<file path="src/rtl/core_muldiv.sv">
// Iterative RV32M multiply/divide unit: shift-add multiplier, restoring divider, valid/ready handshake.
// Define CORE_MULDIV_DIV_EN for full RV32M; leave undefined for a multiply-only (Zmmul) build.
module core_muldiv #(
    parameter int XLEN  = 32,
    parameter int CNT_W = $clog2(XLEN)
) (
    input  logic            CLK,
    input  logic            RST_N,
    input  logic            KILL,
    input  logic            IN_VALID,
    output logic            IN_READY,
    input  logic            I_MUL,
    input  logic            I_MULH,
    input  logic            I_MULHSU,
    input  logic            I_MULHU,
    input  logic            I_DIV,
    input  logic            I_DIVU,
    input  logic            I_REM,
    input  logic            I_REMU,
    input  logic [XLEN-1:0] RS1,
    input  logic [XLEN-1:0] RS2,
    output logic            OUT_VALID,
    input  logic            OUT_READY,
    output logic [XLEN-1:0] RESULT
);

    typedef enum logic [1:0] {
        S_IDLE = 2'd0,
        S_CALC = 2'd1,
        S_FIX  = 2'd2,
        S_DONE = 2'd3
    } state_t;

    typedef enum logic [3:0] {
        OP_MUL    = 4'd0,
        OP_MULH   = 4'd1,
        OP_MULHSU = 4'd2,
        OP_MULHU  = 4'd3,
        OP_DIV    = 4'd4,
        OP_DIVU   = 4'd5,
        OP_REM    = 4'd6,
        OP_REMU   = 4'd7,
        OP_NONE   = 4'd8
    } op_t;

`ifdef CORE_MULDIV_DIV_EN
    localparam logic [XLEN-1:0] MIN_VAL  = {1'b1, {(XLEN-1){1'b0}}};
    localparam logic [XLEN-1:0] ALL_ONES = {XLEN{1'b1}};
`endif

    state_t              r_state;
    state_t              w_state_next;
    op_t                 r_op;
    op_t                 w_op;
    logic [CNT_W-1:0]    r_cnt;
    logic [2*XLEN-1:0]   r_acc;
    logic [XLEN-1:0]     r_opb;
    logic                r_neg_res;
    logic [XLEN-1:0]     r_result;
    logic                r_out_valid;

    logic                w_accept;
    logic                w_is_div;
    logic                w_a_signed;
    logic                w_b_signed;
    logic                w_a_neg;
    logic                w_b_neg;
    logic [XLEN-1:0]     w_abs_a;
    logic [XLEN-1:0]     w_abs_b;
    logic                w_bypass;
    logic [XLEN-1:0]     w_bypass_val;
    logic [XLEN:0]       w_mul_sum;
    logic [2*XLEN-1:0]   w_calc_step;
    logic [2*XLEN-1:0]   w_prod_fix;
    logic [XLEN-1:0]     w_fix_result;

`ifdef CORE_MULDIV_DIV_EN
    logic                r_neg_rem;
    logic                w_r_is_div;
    logic                w_div_ovf;
    logic [XLEN:0]       w_div_shift;
    logic [XLEN:0]       w_div_diff;
`endif

    // Fixed-priority op select; no select bit at all decodes to OP_NONE.
    always_comb begin
        w_op = OP_NONE;
        if (I_MUL)         w_op = OP_MUL;
        else if (I_MULH)   w_op = OP_MULH;
        else if (I_MULHSU) w_op = OP_MULHSU;
        else if (I_MULHU)  w_op = OP_MULHU;
        else if (I_DIV)    w_op = OP_DIV;
        else if (I_DIVU)   w_op = OP_DIVU;
        else if (I_REM)    w_op = OP_REM;
        else if (I_REMU)   w_op = OP_REMU;
    end

    always_comb begin
        w_is_div   = (w_op == OP_DIV) || (w_op == OP_DIVU) ||
                     (w_op == OP_REM) || (w_op == OP_REMU);
        w_a_signed = (w_op == OP_MULH) || (w_op == OP_MULHSU) ||
                     (w_op == OP_DIV)  || (w_op == OP_REM);
        w_b_signed = (w_op == OP_MULH) || (w_op == OP_DIV) || (w_op == OP_REM);
        w_a_neg    = w_a_signed && RS1[XLEN-1];
        w_b_neg    = w_b_signed && RS2[XLEN-1];
        w_abs_a    = w_a_neg ? -RS1 : RS1;
        w_abs_b    = w_b_neg ? -RS2 : RS2;
    end

    // Ops that finish straight from IDLE without iterating.
    always_comb begin
        w_bypass     = 1'b0;
        w_bypass_val = '0;
`ifdef CORE_MULDIV_DIV_EN
        w_div_ovf    = (RS1 == MIN_VAL) && (RS2 == ALL_ONES);
`endif
        case (w_op)
            OP_NONE: w_bypass = 1'b1;
`ifdef CORE_MULDIV_DIV_EN
            OP_DIV, OP_DIVU: begin
                if (RS2 == '0) begin
                    w_bypass     = 1'b1;
                    w_bypass_val = ALL_ONES;
                end else if ((w_op == OP_DIV) && w_div_ovf) begin
                    w_bypass     = 1'b1;
                    w_bypass_val = MIN_VAL;
                end
            end
            OP_REM, OP_REMU: begin
                if (RS2 == '0) begin
                    w_bypass     = 1'b1;
                    w_bypass_val = RS1;
                end else if ((w_op == OP_REM) && w_div_ovf) begin
                    w_bypass     = 1'b1;
                    w_bypass_val = '0;
                end
            end
`else
            OP_DIV, OP_DIVU, OP_REM, OP_REMU: w_bypass = 1'b1;
`endif
            default: ;
        endcase
    end

    // One iteration: upper half is partial product / remainder, lower half is multiplier / quotient.
    always_comb begin
        w_mul_sum   = {1'b0, r_acc[2*XLEN-1:XLEN]} +
                      (r_acc[0] ? {1'b0, r_opb} : {(XLEN+1){1'b0}});
        w_calc_step = {w_mul_sum, r_acc[XLEN-1:1]};
`ifdef CORE_MULDIV_DIV_EN
        w_r_is_div  = (r_op == OP_DIV) || (r_op == OP_DIVU) ||
                      (r_op == OP_REM) || (r_op == OP_REMU);
        w_div_shift = {r_acc[2*XLEN-1:XLEN], r_acc[XLEN-1]};
        w_div_diff  = w_div_shift - {1'b0, r_opb};
        if (w_r_is_div) begin
            if (w_div_diff[XLEN])
                w_calc_step = {w_div_shift[XLEN-1:0], r_acc[XLEN-2:0], 1'b0};
            else
                w_calc_step = {w_div_diff[XLEN-1:0], r_acc[XLEN-2:0], 1'b1};
        end
`endif
    end

    always_comb begin
        w_prod_fix   = r_neg_res ? -r_acc : r_acc;
        w_fix_result = '0;
        case (r_op)
            OP_MUL:                       w_fix_result = w_prod_fix[XLEN-1:0];
            OP_MULH, OP_MULHSU, OP_MULHU: w_fix_result = w_prod_fix[2*XLEN-1:XLEN];
`ifdef CORE_MULDIV_DIV_EN
            OP_DIV, OP_DIVU:
                w_fix_result = r_neg_res ? -r_acc[XLEN-1:0] : r_acc[XLEN-1:0];
            OP_REM, OP_REMU:
                w_fix_result = r_neg_rem ? -r_acc[2*XLEN-1:XLEN] : r_acc[2*XLEN-1:XLEN];
`endif
            default: ;
        endcase
    end

    always_comb begin
        w_state_next = r_state;
        w_accept     = 1'b0;
        case (r_state)
            S_IDLE: begin
                if (IN_VALID && !KILL) begin
                    w_accept     = 1'b1;
                    w_state_next = w_bypass ? S_DONE : S_CALC;
                end
            end
            S_CALC:  if (r_cnt == '0) w_state_next = S_FIX;
            S_FIX:   w_state_next = S_DONE;
            S_DONE:  if (OUT_READY) w_state_next = S_IDLE;
            default: w_state_next = S_IDLE;
        endcase
        if (KILL) w_state_next = S_IDLE;
    end

    always_ff @(posedge CLK) begin
        if (!RST_N) r_state <= S_IDLE;
        else        r_state <= w_state_next;
    end

    always_ff @(posedge CLK) begin
        if (!RST_N) begin
            r_op        <= OP_NONE;
            r_cnt       <= '0;
            r_acc       <= '0;
            r_opb       <= '0;
            r_neg_res   <= 1'b0;
            r_result    <= '0;
            r_out_valid <= 1'b0;
`ifdef CORE_MULDIV_DIV_EN
            r_neg_rem   <= 1'b0;
`endif
        end else begin
            if (w_accept) begin
                r_op      <= w_op;
                r_cnt     <= CNT_W'(XLEN-1);
                r_neg_res <= w_a_neg ^ w_b_neg;
                r_acc     <= {{XLEN{1'b0}}, (w_is_div ? w_abs_a : w_abs_b)};
                r_opb     <= w_is_div ? w_abs_b : w_abs_a;
`ifdef CORE_MULDIV_DIV_EN
                r_neg_rem <= w_a_neg;
`endif
                if (w_bypass) begin
                    r_result    <= w_bypass_val;
                    r_out_valid <= 1'b1;
                end
            end else if ((r_state == S_CALC) && !KILL) begin
                r_acc <= w_calc_step;
                r_cnt <= r_cnt - 1'b1;
            end else if ((r_state == S_FIX) && !KILL) begin
                r_result    <= w_fix_result;
                r_out_valid <= 1'b1;
            end else if ((r_state == S_DONE) && OUT_READY) begin
                r_out_valid <= 1'b0;
            end
            // Flush drops the result handshake but leaves RESULT holding its last value.
            if (KILL) r_out_valid <= 1'b0;
        end
    end

    assign IN_READY  = (r_state == S_IDLE);
    assign OUT_VALID = r_out_valid;
    assign RESULT    = r_result;

endmodule

</file>
<file path="config.mk">
export PLATFORM = ihp-sg13g2
export DESIGN_NAME = core_muldiv
export DESIGN_NICKNAME = d
export VERILOG_FILES = /design/src/rtl/core_muldiv.sv
export SDC_FILE = /design/constraint.sdc
export NUM_CORES = 1
export LEC_CHECK = 0
export ABC_AREA = 1
export BUFFER_PORTS_ARGS = -buffer_cell sg13g2_buf_4
export CORE_UTILIZATION = 55
export CTS_CLUSTER_SIZE = 4
export DETAILED_ROUTE_END_ITERATION = 8
export PLACE_DENSITY = 0.8
export SYNTH_ARGS = -nofsm -noshare
export SYNTH_HDL_FRONTEND = slang
export SYNTH_SLANG_ARGS = --single-unit
</file>
<file path="constraint.sdc">
create_clock -name CLK -period 8.7 [get_ports CLK]
set_input_delay 0.435 -clock CLK [delete_from_list [all_inputs] [get_ports CLK]]
set_output_delay 0.435 -clock CLK [all_outputs]
set_load 0.02 [all_outputs]
</file>
==> results.py, run 1 <==
metrics = {
    "clock_network": {
        "postCtsHoldBufs": 0,
        "clock_sinks": 141,
        "clockBufferDepth": 3,
        "htree_levels": 5,
        "cts_root_buf": "buf_8",
        "cts_setup_buffers": 0,
        "clk_latency_ps": 370,
        "numCtsBuffers": 49,
        "post_cts_resize_count": 0,
        "path_clk_slew_ps": 30,
        "cts_tree": "built",
    },
    "pwr": {
        "power_density_mw_per_mm2": 81.6,
        "p_comb_share_pct": 10.5,
        "sequentialPowerShare_pct": 48.4,
        "netSwitchingFraction_pct": 20.1,
        "p_int_w": 0.00154,
        "p_sw_w": 0.000387,
        "ir_worst_vdd_mv": 1.69,
        "power_w": 0.00193,
        "p_leak_nw": 824,
        "clock_power_share_pct": 41.1,
    },
    "timing": {
        "rsz0062_at_grt": "false",
        "finalSetupTns_ps": 0,
        "finalCriticalPeriod_ps": 3660,
        "whs_ps": 245,
        "period_share_pct": 42.1,
        "skew_ps": 7.98,
        "drv_fanout": 1,
        "hold_violations": 0,
        "layout_setup_ws_ps": 5040,
        "tightest_slew_ps": 514,
        "slew_headroom_pct": 79.5,
        "finalSetupViolCount": 0,
        "max_freq_ghz": 0.273,
        "drv_slew": 0,
    },
    "placement": {
        "port_buffers": 110,
        "dp_hpwl_um": 36100,
        "gp_congestion": 0.568,
        "pre_cts_slack_ps": 5140,
        "dp_cells": 1809,
    },
    "global_routing": {
        "grt_overflow_total": 0,
        "grt.total_usage_pct": 11.9,
        "grt_pass1_wl_um": 69500,
        "grt_max_degree": 17,
        "antenna_found_initial": 0,
        "grt_pass1_vias": 11229,
    },
    "die": {
        "rows": 49,
        "ioPinCount": 111,
        "die_y_um": 223,
        "taps": 0,
        "initial_core_util_pct": 55.9,
        "dieArea_mm2": 0.0496,
        "die_w_um": 223,
        "core_mm2": 0.0347,
    },
    "synth": {
        "ys_warn_count": 1,
        "avgSynthCellArea_um2": 12.5,
        "yosys-top-cells-count": "nand2_1, a21oi_1, o21ai_1",
        "synth-main-ff-cell": "dfrbpq_1",
        "synth_top_cell_by_area": "dfrbpq_1",
        "synth_cell_types": 30,
        "netlist_instances": 1550,
        "syn_area_mm2": 0.0194,
        "ys_ff_latch": 141,
        "yosys-top-cells-area": "dfrbpq_1, nand2_1, a21oi_1",
        "synth.top_cell.area_share_pct": 35.6,
        "seq_area_frac_synth_pct": 35.6,
        "synth.most_common_cell": "nand2_1",
    },
    "setup_path": {
        "critPathBufInv": 1,
        "slowest_stage": "nand4_1",
        "arrival_ps": 3900,
        "cp_data_required_time_ps": 8940,
        "startpoint_type": "flop",
        "rr_endpoint": "RESULT[31]$_SDFFE_PN0P_",
        "crit_top_cell": "nand2_2",
        "critPathTopFamily": "simple AND/OR/NAND/NOR gates",
        "r2r-start": "r_acc[0]$_SDFFE_PN0P_",
        "worst-path-max-fanout": 7,
        "r2r_setup_slack_ps": 5040,
        "reg2reg_depth": 27,
        "timing_worst_setup_path_type": "reg2reg",
        "slowest_delay_ps": 250,
        "worstSetupEndpointType": "flop",
    },
    "drt": {
        "ant_nets": 0,
        "drc": 0,
        "num_vias": 10976,
        "vias_per_cell": 5.87,
        "dr.pass1.iters": 5,
        "drt_iter0_drc": 754,
        "drt-total-wl_um": 44000,
        "wl_per_cell_um": 23.5,
    },
    "final_layout": {
        "antenna_cells": 0,
        "nFillCells": 1756,
        "final_cells": 1871,
        "nNetsFinal": 1937,
        "drive_gt1_share_pct": 9.67,
        "syn_to_final_growth_pct": 21.8,
    },
    "hold_path": {
        "min_path_type": "in2reg",
        "hold_depth": 2,
        "hp-start": "OUT_READY",
        "min_to": "OUT_VALID$_SDFFE_PP0P_",
    },
    "status": {
        "outcome": "complete, but fails checks",
        "failed_checks": "max-fanout violations",
    },
    "run": {
        "max_cap_viol_count": 0,
    },
}
-- logic make-up after synthesis --
| kind of cell | share of synthesized area [%] |
|---|---|
| buf+inv | 8.08 |
| compound gates | 22.7 |
| flops | 35.6 |
| simple gates | 25.5 |
| xor+xnor | 8.01 |
| other cells | 0.0375 |
-- worst max path at each step --
stage | startpoint | endpoint | slack [ps] | depth (start not counted)
6_report | r_acc[0]$_SDFFE_PN0P_ | RESULT[31]$_SDFFE_PN0P_ | 5040 | 27
3_3_place_gp | RS2[0] | r_acc[30]$_SDFFE_PN0P_ | 5250 | 31
3_5_place_dp | RS2[0] | r_acc[30]$_SDFFE_PN0P_ | 5140 | 31
4_1_cts | r_acc[0]$_SDFFE_PN0P_ | RESULT[31]$_SDFFE_PN0P_ | 5120 | 27
2_1_floorplan | RS1[0] | r_acc[31]$_SDFFE_PN0P_ | 5650 | 30
5_1_grt | r_acc[0]$_SDFFE_PN0P_ | RESULT[31]$_SDFFE_PN0P_ | 4620 | 27
-- power groups by stage --
stage | logic (W) | clock network (W) | registers [W]
floorplan | 0.000135 | 0 | 0.000931
global route | 0.000224 | 0.000829 | 0.000935
global placement | 0.000193 | 0 | 0.000939
detailed placement | 0.000197 | 0 | 0.000939
CTS | 0.000199 | 0.000795 | 0.000932
finish | 0.000202 | 0.000793 | 0.000933
-- routing by layer --
layer / routed length [um] / global-route usage, %
Metal4: 1760 / 0.488
Metal3: 22200 / 21.6
Metal5: 47 / 0
Metal2: 20000 / 26.0
-- worst reg2reg max path, delay by kind of cell, from the launching register on --
family	cells	stage delay, ps
AOI/OAI and AO/OA	1	50
buffers and inverters	1	40
and+or+nand+nor	25	3210
DFF	1	230
-- metrics by stage --
stage | util [%] | area, um2
after global routing | 68.1 | 23600
after CTS | 68.1 | 23600
after detailed placement | 63.6 | 22000
after global placement | 63.6 | 22000
after floorplan | - | 20400
final | 68.1 | 23600
-- final cells by class --
type,count,area (um2),share of cell area (%)
inverters,154,840,3.56
clock buffers,49,1500,6.37
tie cells,141,1020,4.33
clock inverters,13,70.8,0.300
multi-input cells,1157,10900,46.2
repair buffers,216,2370,10.0
flip-flops and latches,141,6910,29.3
-- cell usage in the layout (no fill, tap or decap), drive strengths merged --
| cell | instances |
|---|---|
| a22oi | 31 |
| nand3b | 15 |
| a21oi | 200 |
| and3 | 3 |
| nor4 | 3 |
| nand3 | 63 |
| inv | 167 |
| nand2b | 50 |
| and2 | 5 |
| dfrbpq | 141 |
| buf | 265 |
| tiehi | 141 |
| nor2 | 143 |
| nand4 | 7 |
| o21ai | 154 |
| nor3 | 42 |
| a21o | 5 |
| a221oi | 54 |
| xnor2 | 75 |
| nor2b | 14 |
| nand2 | 259 |
| or2 | 2 |
| xor2 | 32 |
-- state kept, by name, indices dropped and copies added, names as in the netlist --
| register | count |
|---|---|
| OUT_VALID | 1 |
| RESULT | 32 |
| r_opb | 32 |
| r_acc | 64 |
| r_cnt | 5 |
| r_op | 4 |
| r_neg_res | 1 |
| r_state | 2 |
No activity file was read; power rests on OpenSTA's default activity.
==> run 2: changes to the inputs <==
==> constraint.sdc (replaced) <==
create_clock -name CLK -period 3.5 [get_ports CLK]
set_input_delay 0.175 -clock CLK [delete_from_list [all_inputs] [get_ports CLK]]
set_output_delay 0.175 -clock CLK [all_outputs]
set_load 0.02 [all_outputs]
==> results.py, run 2 (synthesis results as in run 1) <==
metrics = {
    "die": {
        "die_w_um": 223,
        "taps": 0,
        "rows": 49,
        "ioPinCount": 111,
        "dieArea_mm2": 0.0496,
        "core_mm2": 0.0347,
        "initial_core_util_pct": 55.9,
        "die_y_um": 223,
    },
    "final_layout": {
        "mostFrequentLayoutCells": "nand2_1, a21oi_1, buf_1, inv_1, o21ai_1",
        "largest_reg_flops": 64,
        "largest-register": "r_acc",
        "final_common_cell": "nand2_1",
        "final_cells": 1940,
        "syn_to_final_growth_pct": 24.8,
        "drive_gt1_share_pct": 10.1,
        "nNetsFinal": 2006,
        "stdcell_area_mm2": 0.0242,
        "antenna_cells": 0,
    },
    "pwr": {
        "p_leak_nw": 792,
        "power_density_mw_per_mm2": 200,
        "ir_worst_vdd_mv": 6.39,
    },
    "drt": {
        "wl_per_cell_um": 23.6,
        "drc": 0,
        "drt-total-wl_um": 45700,
        "dr.pass1.iters": 4,
        "ant_nets": 0,
        "vias_per_cell": 5.95,
        "num_vias": 11535,
        "drt_iter0_drc": 761,
    },
    "setup_path": {
        "worst-path-max-fanout": 2,
        "startpoint_type": "flop",
        "cp_data_required_time_ps": 3740,
        "slowest_stage": "dfrbpq_2",
        "crit_top_cell": "buf_1",
        "worstSetupEndpointType": "flop",
        "arrival_ps": 3550,
        "slowest_delay_ps": 180,
        "timing_worst_setup_path_type": "reg2reg",
    },
    "clock_network": {
        "htree_levels": 5,
        "path_clk_slew_ps": 30,
        "clockBufferDepth": 3,
        "numCtsBuffers": 49,
        "clk_latency_ps": 380,
        "clock_sinks": 141,
        "cts_tree": "built",
        "cts_root_buf": "buf_8",
    },
    "global_routing": {
        "grt_pass1_wl_um": 70800,
        "grt_pass1_vias": 11363,
        "grt_overflow_total": 0,
        "grt.total_usage_pct": 12.1,
        "antenna_found_initial": 0,
        "grt_max_degree": 17,
    },
    "timing": {
        "finalSetupViolCount": 0,
        "drv_fanout": 1,
        "hold_violations": 0,
        "drv_slew": 0,
        "finalSetupTns_ps": 0,
        "slew_headroom_pct": 76.9,
        "max_freq_ghz": 0.302,
        "finalCriticalPeriod_ps": 3310,
        "skew_ps": 10.8,
        "tightest_slew_ps": 579,
        "period_share_pct": 94.5,
    },
    "status": {
        "outcome": "complete, but fails checks",
        "failed_checks": "max-fanout violations",
    },
    "placement": {
        "dp_cells": 1821,
        "dp_hpwl_um": 36300,
        "port_buffers": 110,
        "gp_congestion": 0.554,
        "place_area_mm2": 0.0221,
    },
    "run": {
        "max_cap_viol_count": 0,
    },
    "hold_path": {
        "min_path_type": "in2reg",
    },
}
==> run 2: cell count changes in the layout (fill, tap and decap cells not counted), sizes merged <==
cell,delta
buf,+67
dlygate4sd3,+2
==> run 2: final timing paths <==
check / depth (start not counted) / end / start / slack (ps)
setup / recovery: 41 / RESULT[4]$_SDFFE_PN0P_ / r_acc[1]$_SDFFE_PN0P_ / 190
hold / removal: 3 / r_acc[0]$_SDFFE_PN0P_ / RS2[0] / 30
setup reg to reg: 41 / RESULT[4]$_SDFFE_PN0P_ / r_acc[1]$_SDFFE_PN0P_ / 190
hold reg to reg: 2 / RESULT[2]$_SDFFE_PN0P_ / RESULT[2]$_SDFFE_PN0P_ / 300
==> run 2: power breakdown <==
part / switching (W) / internal [W] / total, W
Sequential: 0.0000482 / 0.00227 / 0.00232
Combinational: 0.000343 / 0.000221 / 0.000564
Clock: 0.000590 / 0.00136 / 0.00196
==> run 2: metrics by stage <==
| stage | setup slack, ps | hold WS, ps | util [%] | power [W] |
|---|---|---|---|---|
| floorplan | 534 | 257 | - | 0.00265 |
| CTS | 78.4 | 5.07 | 68.4 | 0.00479 |
| global route | -104 | 15.7 | 69.8 | 0.00500 |
| finish | 191 | 26.2 | 69.8 | 0.00484 |
| detailed placement | 146 | 297 | 63.8 | 0.00283 |
| global placement | 314 | 295 | 63.8 | 0.00282 |
==> run 2: area by class of cell <==
class,instances,area [um2]
sequential,141,6910
clock buffer,49,1500
inverter,154,842
timing repair buffer,285,2900
tie,141,1020
clock inverter,13,70.8
multi-input combinational,1157,10900
fill,1726,10500
==> run 2: repair_timing <==
item,CTS,global route
hold buffers,2,0
endpoints found under the setup margin,0,25
setup buffers,0,57
hold endpoints to repair,2,0
resized for setup,0,13
==> run 2: critical path: cells and delay by family (launching register included) <==
family / cells / cell delay (ps)
buffers and inverters: 34 / 2360
AO/OA/AOI/OAI: 2 / 220
AND/OR/NAND/NOR: 5 / 400
flip-flops: 1 / 180
==> run 2: layer usage <==
metal   wire, um  up-vias  GRT usage [%]
Metal1         -     5943              -
Metal5        24        -              0
Metal2     20800     5166           26.9
Metal4      2220        4          0.168
Metal3     22600      422           21.9
==> run 3: changes to the inputs <==
--- a/config.mk
+++ b/config.mk
@@ -5,12 +5,11 @@
 export SDC_FILE = /design/constraint.sdc
 export NUM_CORES = 1
 export LEC_CHECK = 0
-export ABC_AREA = 1
 export BUFFER_PORTS_ARGS = -buffer_cell sg13g2_buf_4
 export CORE_UTILIZATION = 55
 export CTS_CLUSTER_SIZE = 4
 export DETAILED_ROUTE_END_ITERATION = 8
-export PLACE_DENSITY = 0.8
+export PLACE_DENSITY = 0.85
 export SYNTH_ARGS = -nofsm -noshare
 export SYNTH_HDL_FRONTEND = slang
 export SYNTH_SLANG_ARGS = --single-unit
==> results.py, run 3 <==
metrics = {
    "pwr": {
        "power_density_mw_per_mm2": 184,
        "ir_worst_vdd_mv": 5.15,
        "p_leak_nw": 1050,
    },
    "placement": {
        "port_buffers": 110,
        "dp_hpwl_um": 41600,
        "gp_congestion": 0.570,
        "dp_cells": 2035,
        "pre_cts_slack_ps": 678,
    },
    "clock_network": {
        "numCtsBuffers": 49,
        "clk_latency_ps": 380,
        "clock_sinks": 141,
        "clockBufferDepth": 3,
        "cts_tree": "built",
        "path_clk_slew_ps": 30,
        "htree_levels": 5,
        "post_cts_resize_count": 0,
        "cts_root_buf": "buf_8",
    },
    "timing": {
        "rsz0062_at_grt": "false",
        "tightest_slew_ps": 493,
        "layout_setup_ws_ps": 585,
        "hold_violations": 0,
        "drv_fanout": 1,
        "period_share_pct": 83.3,
        "slew_headroom_pct": 80.3,
        "max_freq_ghz": 0.343,
        "finalSetupViolCount": 0,
        "skew_ps": 17.1,
        "drv_slew": 0,
        "finalCriticalPeriod_ps": 2920,
        "finalSetupTns_ps": 0,
    },
    "synth": {
        "synth_cell_types": 35,
        "synth.top_cell.area_share_pct": 30.0,
        "netlist_instances": 1871,
        "synth_top_cell_by_area": "dfrbpq_1",
        "ys_warn_count": 1,
        "syn_area_mm2": 0.0230,
        "avgSynthCellArea_um2": 12.3,
        "synth.most_common_cell": "nand2_1",
        "yosys-top-cells-area": "dfrbpq_1, a21oi_1, nand2_1",
        "synth-main-ff-cell": "dfrbpq_1",
        "seq_area_frac_synth_pct": 30.0,
        "ys_ff_latch": 141,
        "yosys-top-cells-count": "nand2_1, buf_1, a21oi_1",
    },
    "setup_path": {
        "reg2reg_depth": 17,
        "cp-endpoint": "r_acc[62]$_SDFFE_PP0P_",
        "r2r-start": "r_acc[0]$_SDFFE_PN0P_",
        "worstSetupEndpointType": "flop",
        "worst-path-max-fanout": 8,
        "cp_data_required_time_ps": 3750,
        "timing_worst_setup_path_type": "reg2reg",
        "arrival_ps": 3170,
        "rr_endpoint": "r_acc[62]$_SDFFE_PP0P_",
        "startpoint_type": "flop",
        "critPathLaunch": "r_acc[0]$_SDFFE_PN0P_",
        "r2r_setup_slack_ps": 580,
    },
    "drt": {
        "vias_per_cell": 6.40,
        "wl_per_cell_um": 24.9,
        "dr.pass1.iters": 7,
        "drt_iter0_drc": 1178,
        "num_vias": 13444,
        "drt-total-wl_um": 52300,
        "ant_nets": 0,
        "drc": 0,
    },
    "final_layout": {
        "nFillCells": 2075,
        "syn_to_final_growth_pct": 15.2,
        "final_cells": 2099,
        "final_common_cell": "nand2_1",
        "mostFrequentLayoutCells": "nand2_1, a21oi_1, nor2_1, o21ai_1, buf_1",
        "antenna_cells": 0,
        "largest-register": "r_acc",
        "largest_reg_flops": 64,
        "drive_gt1_share_pct": 8.38,
        "nNetsFinal": 2165,
    },
    "global_routing": {
        "grt_pass1_vias": 12779,
        "grt_pass1_wl_um": 82900,
        "grt_overflow_total": 0,
        "antenna_found_initial": 0,
        "grt.total_usage_pct": 12.0,
        "grt_max_degree": 17,
    },
    "run": {
        "max_cap_viol_count": 0,
    },
    "status": {
        "failed_checks": "max-fanout violations",
        "outcome": "complete, but fails checks",
    },
    "hold_path": {
        "hp-start": "I_MULH",
        "min_path_type": "in2reg",
    },
    "die": {
        "ioPinCount": 111,
        "die_y_um": 240,
        "dieArea_mm2": 0.0574,
        "taps": 0,
        "initial_core_util_pct": 56.3,
        "rows": 53,
        "die_w_um": 240,
        "core_mm2": 0.0409,
    },
}
-- run 3: changes by cell type after synthesis, moves of 27 or more --
cell      previous run  this run
a221oi_1            54        23
buf_1               93       213
inv_1              153        51
nor2_1             138       197
nor2b_1             14        57
o21ai_1            154       181
or2_1                2        29
xnor2_1             75       103
xor2_1              32        69
-- run 3: cells by family after synthesis --
| group | after synthesis | share of synthesized area (%) |
|---|---|---|
| compound gates | 471 | 19.7 |
| xor+xnor | 172 | 10.8 |
| buf+inv | 291 | 9.24 |
| flops | 141 | 30.0 |
| mux | 22 | 1.73 |
| other cells | 1 | 0.0315 |
| simple gates | 773 | 28.4 |
-- run 3: worst min path at each step --
stage	slack, ps	end	cells past startpoint
2_1_floorplan	280	r_op[2]$_SDFFE_PN0P_	2
3_3_place_gp	280	OUT_VALID$_SDFFE_PP0P_	2
3_5_place_dp	300	r_op[2]$_SDFFE_PN0P_	2
4_1_cts	40	r_op[1]$_SDFFE_PN0P_	4
5_1_grt	60	r_op[1]$_SDFFE_PN0P_	4
6_report	60	r_op[1]$_SDFFE_PN0P_	4
-- run 3: repair_timing --
item / in CTS / in global routing
hold endpoints to repair: 3 / 0
hold buffers: 2 / 0
setup buffers: 0 / 0
-- run 3: area by class of cell --
| class | instances | area (um2) | area share [%] |
|---|---|---|---|
| multi-input cells | 1438 | 14000 | 52.7 |
| flip-flops and latches | 141 | 6910 | 26.1 |
| repair buffers | 266 | 2750 | 10.4 |
| clock buffers | 49 | 1500 | 5.67 |
| tie cells | 141 | 1020 | 3.86 |
| inverters | 51 | 278 | 1.05 |
| clock inverters | 13 | 70.8 | 0.267 |
-- run 3: worst max-delay path: stages, from the launching register on --
cell and delay, ps:
dfrbpq_1 240, buf_1 160, buf_1 190, buf_1 190
buf_1 180, o21ai_1 70, nand3_1 60, o21ai_1 110
a21oi_1 100, nand2_1 60, a221oi_1 370, o21ai_1 280
a21oi_1 220, nor2_1 80, a221oi_1 180, nand4_1 130
o21ai_1 70, nand2b_1 90
-- run 3: layer usage --
layer / GRT usage [%] / wire length (um) / part of all wire, % / vias up
Metal5: 0 / 0 / 0 / -
Metal4: 1.02 / 4460 / 8.5 / 0
Metal3: 18.3 / 22600 / 43 / 706
Metal2: 30.3 / 25200 / 48 / 6094
Metal1: - / - / - / 6644
-- run 3: per-stage QoR --
step | cell area, um2 | hold slack (ps) | util [%] | total power (W)
final | 26500 | 62.7 | 64.9 | 0.00487
after global routing | 26500 | 64.2 | 64.9 | 0.00502
after CTS | 26500 | 39.4 | 64.9 | 0.00486
after detailed placement | 24900 | 299 | 60.9 | 0.00289
after global placement | 24900 | 285 | 60.9 | 0.00287
after floorplan | 24000 | 278 | - | 0.00272
-- run 3: power by group --
| group | internal, W | total, W | switching (W) |
|---|---|---|---|
| clock | 0.00137 | 0.00198 | 0.000616 |
| sequential | 0.00226 | 0.00231 | 0.0000569 |
| combinational | 0.000235 | 0.000576 | 0.000340 |
| total | 0.00386 | 0.00487 | 0.00101 |
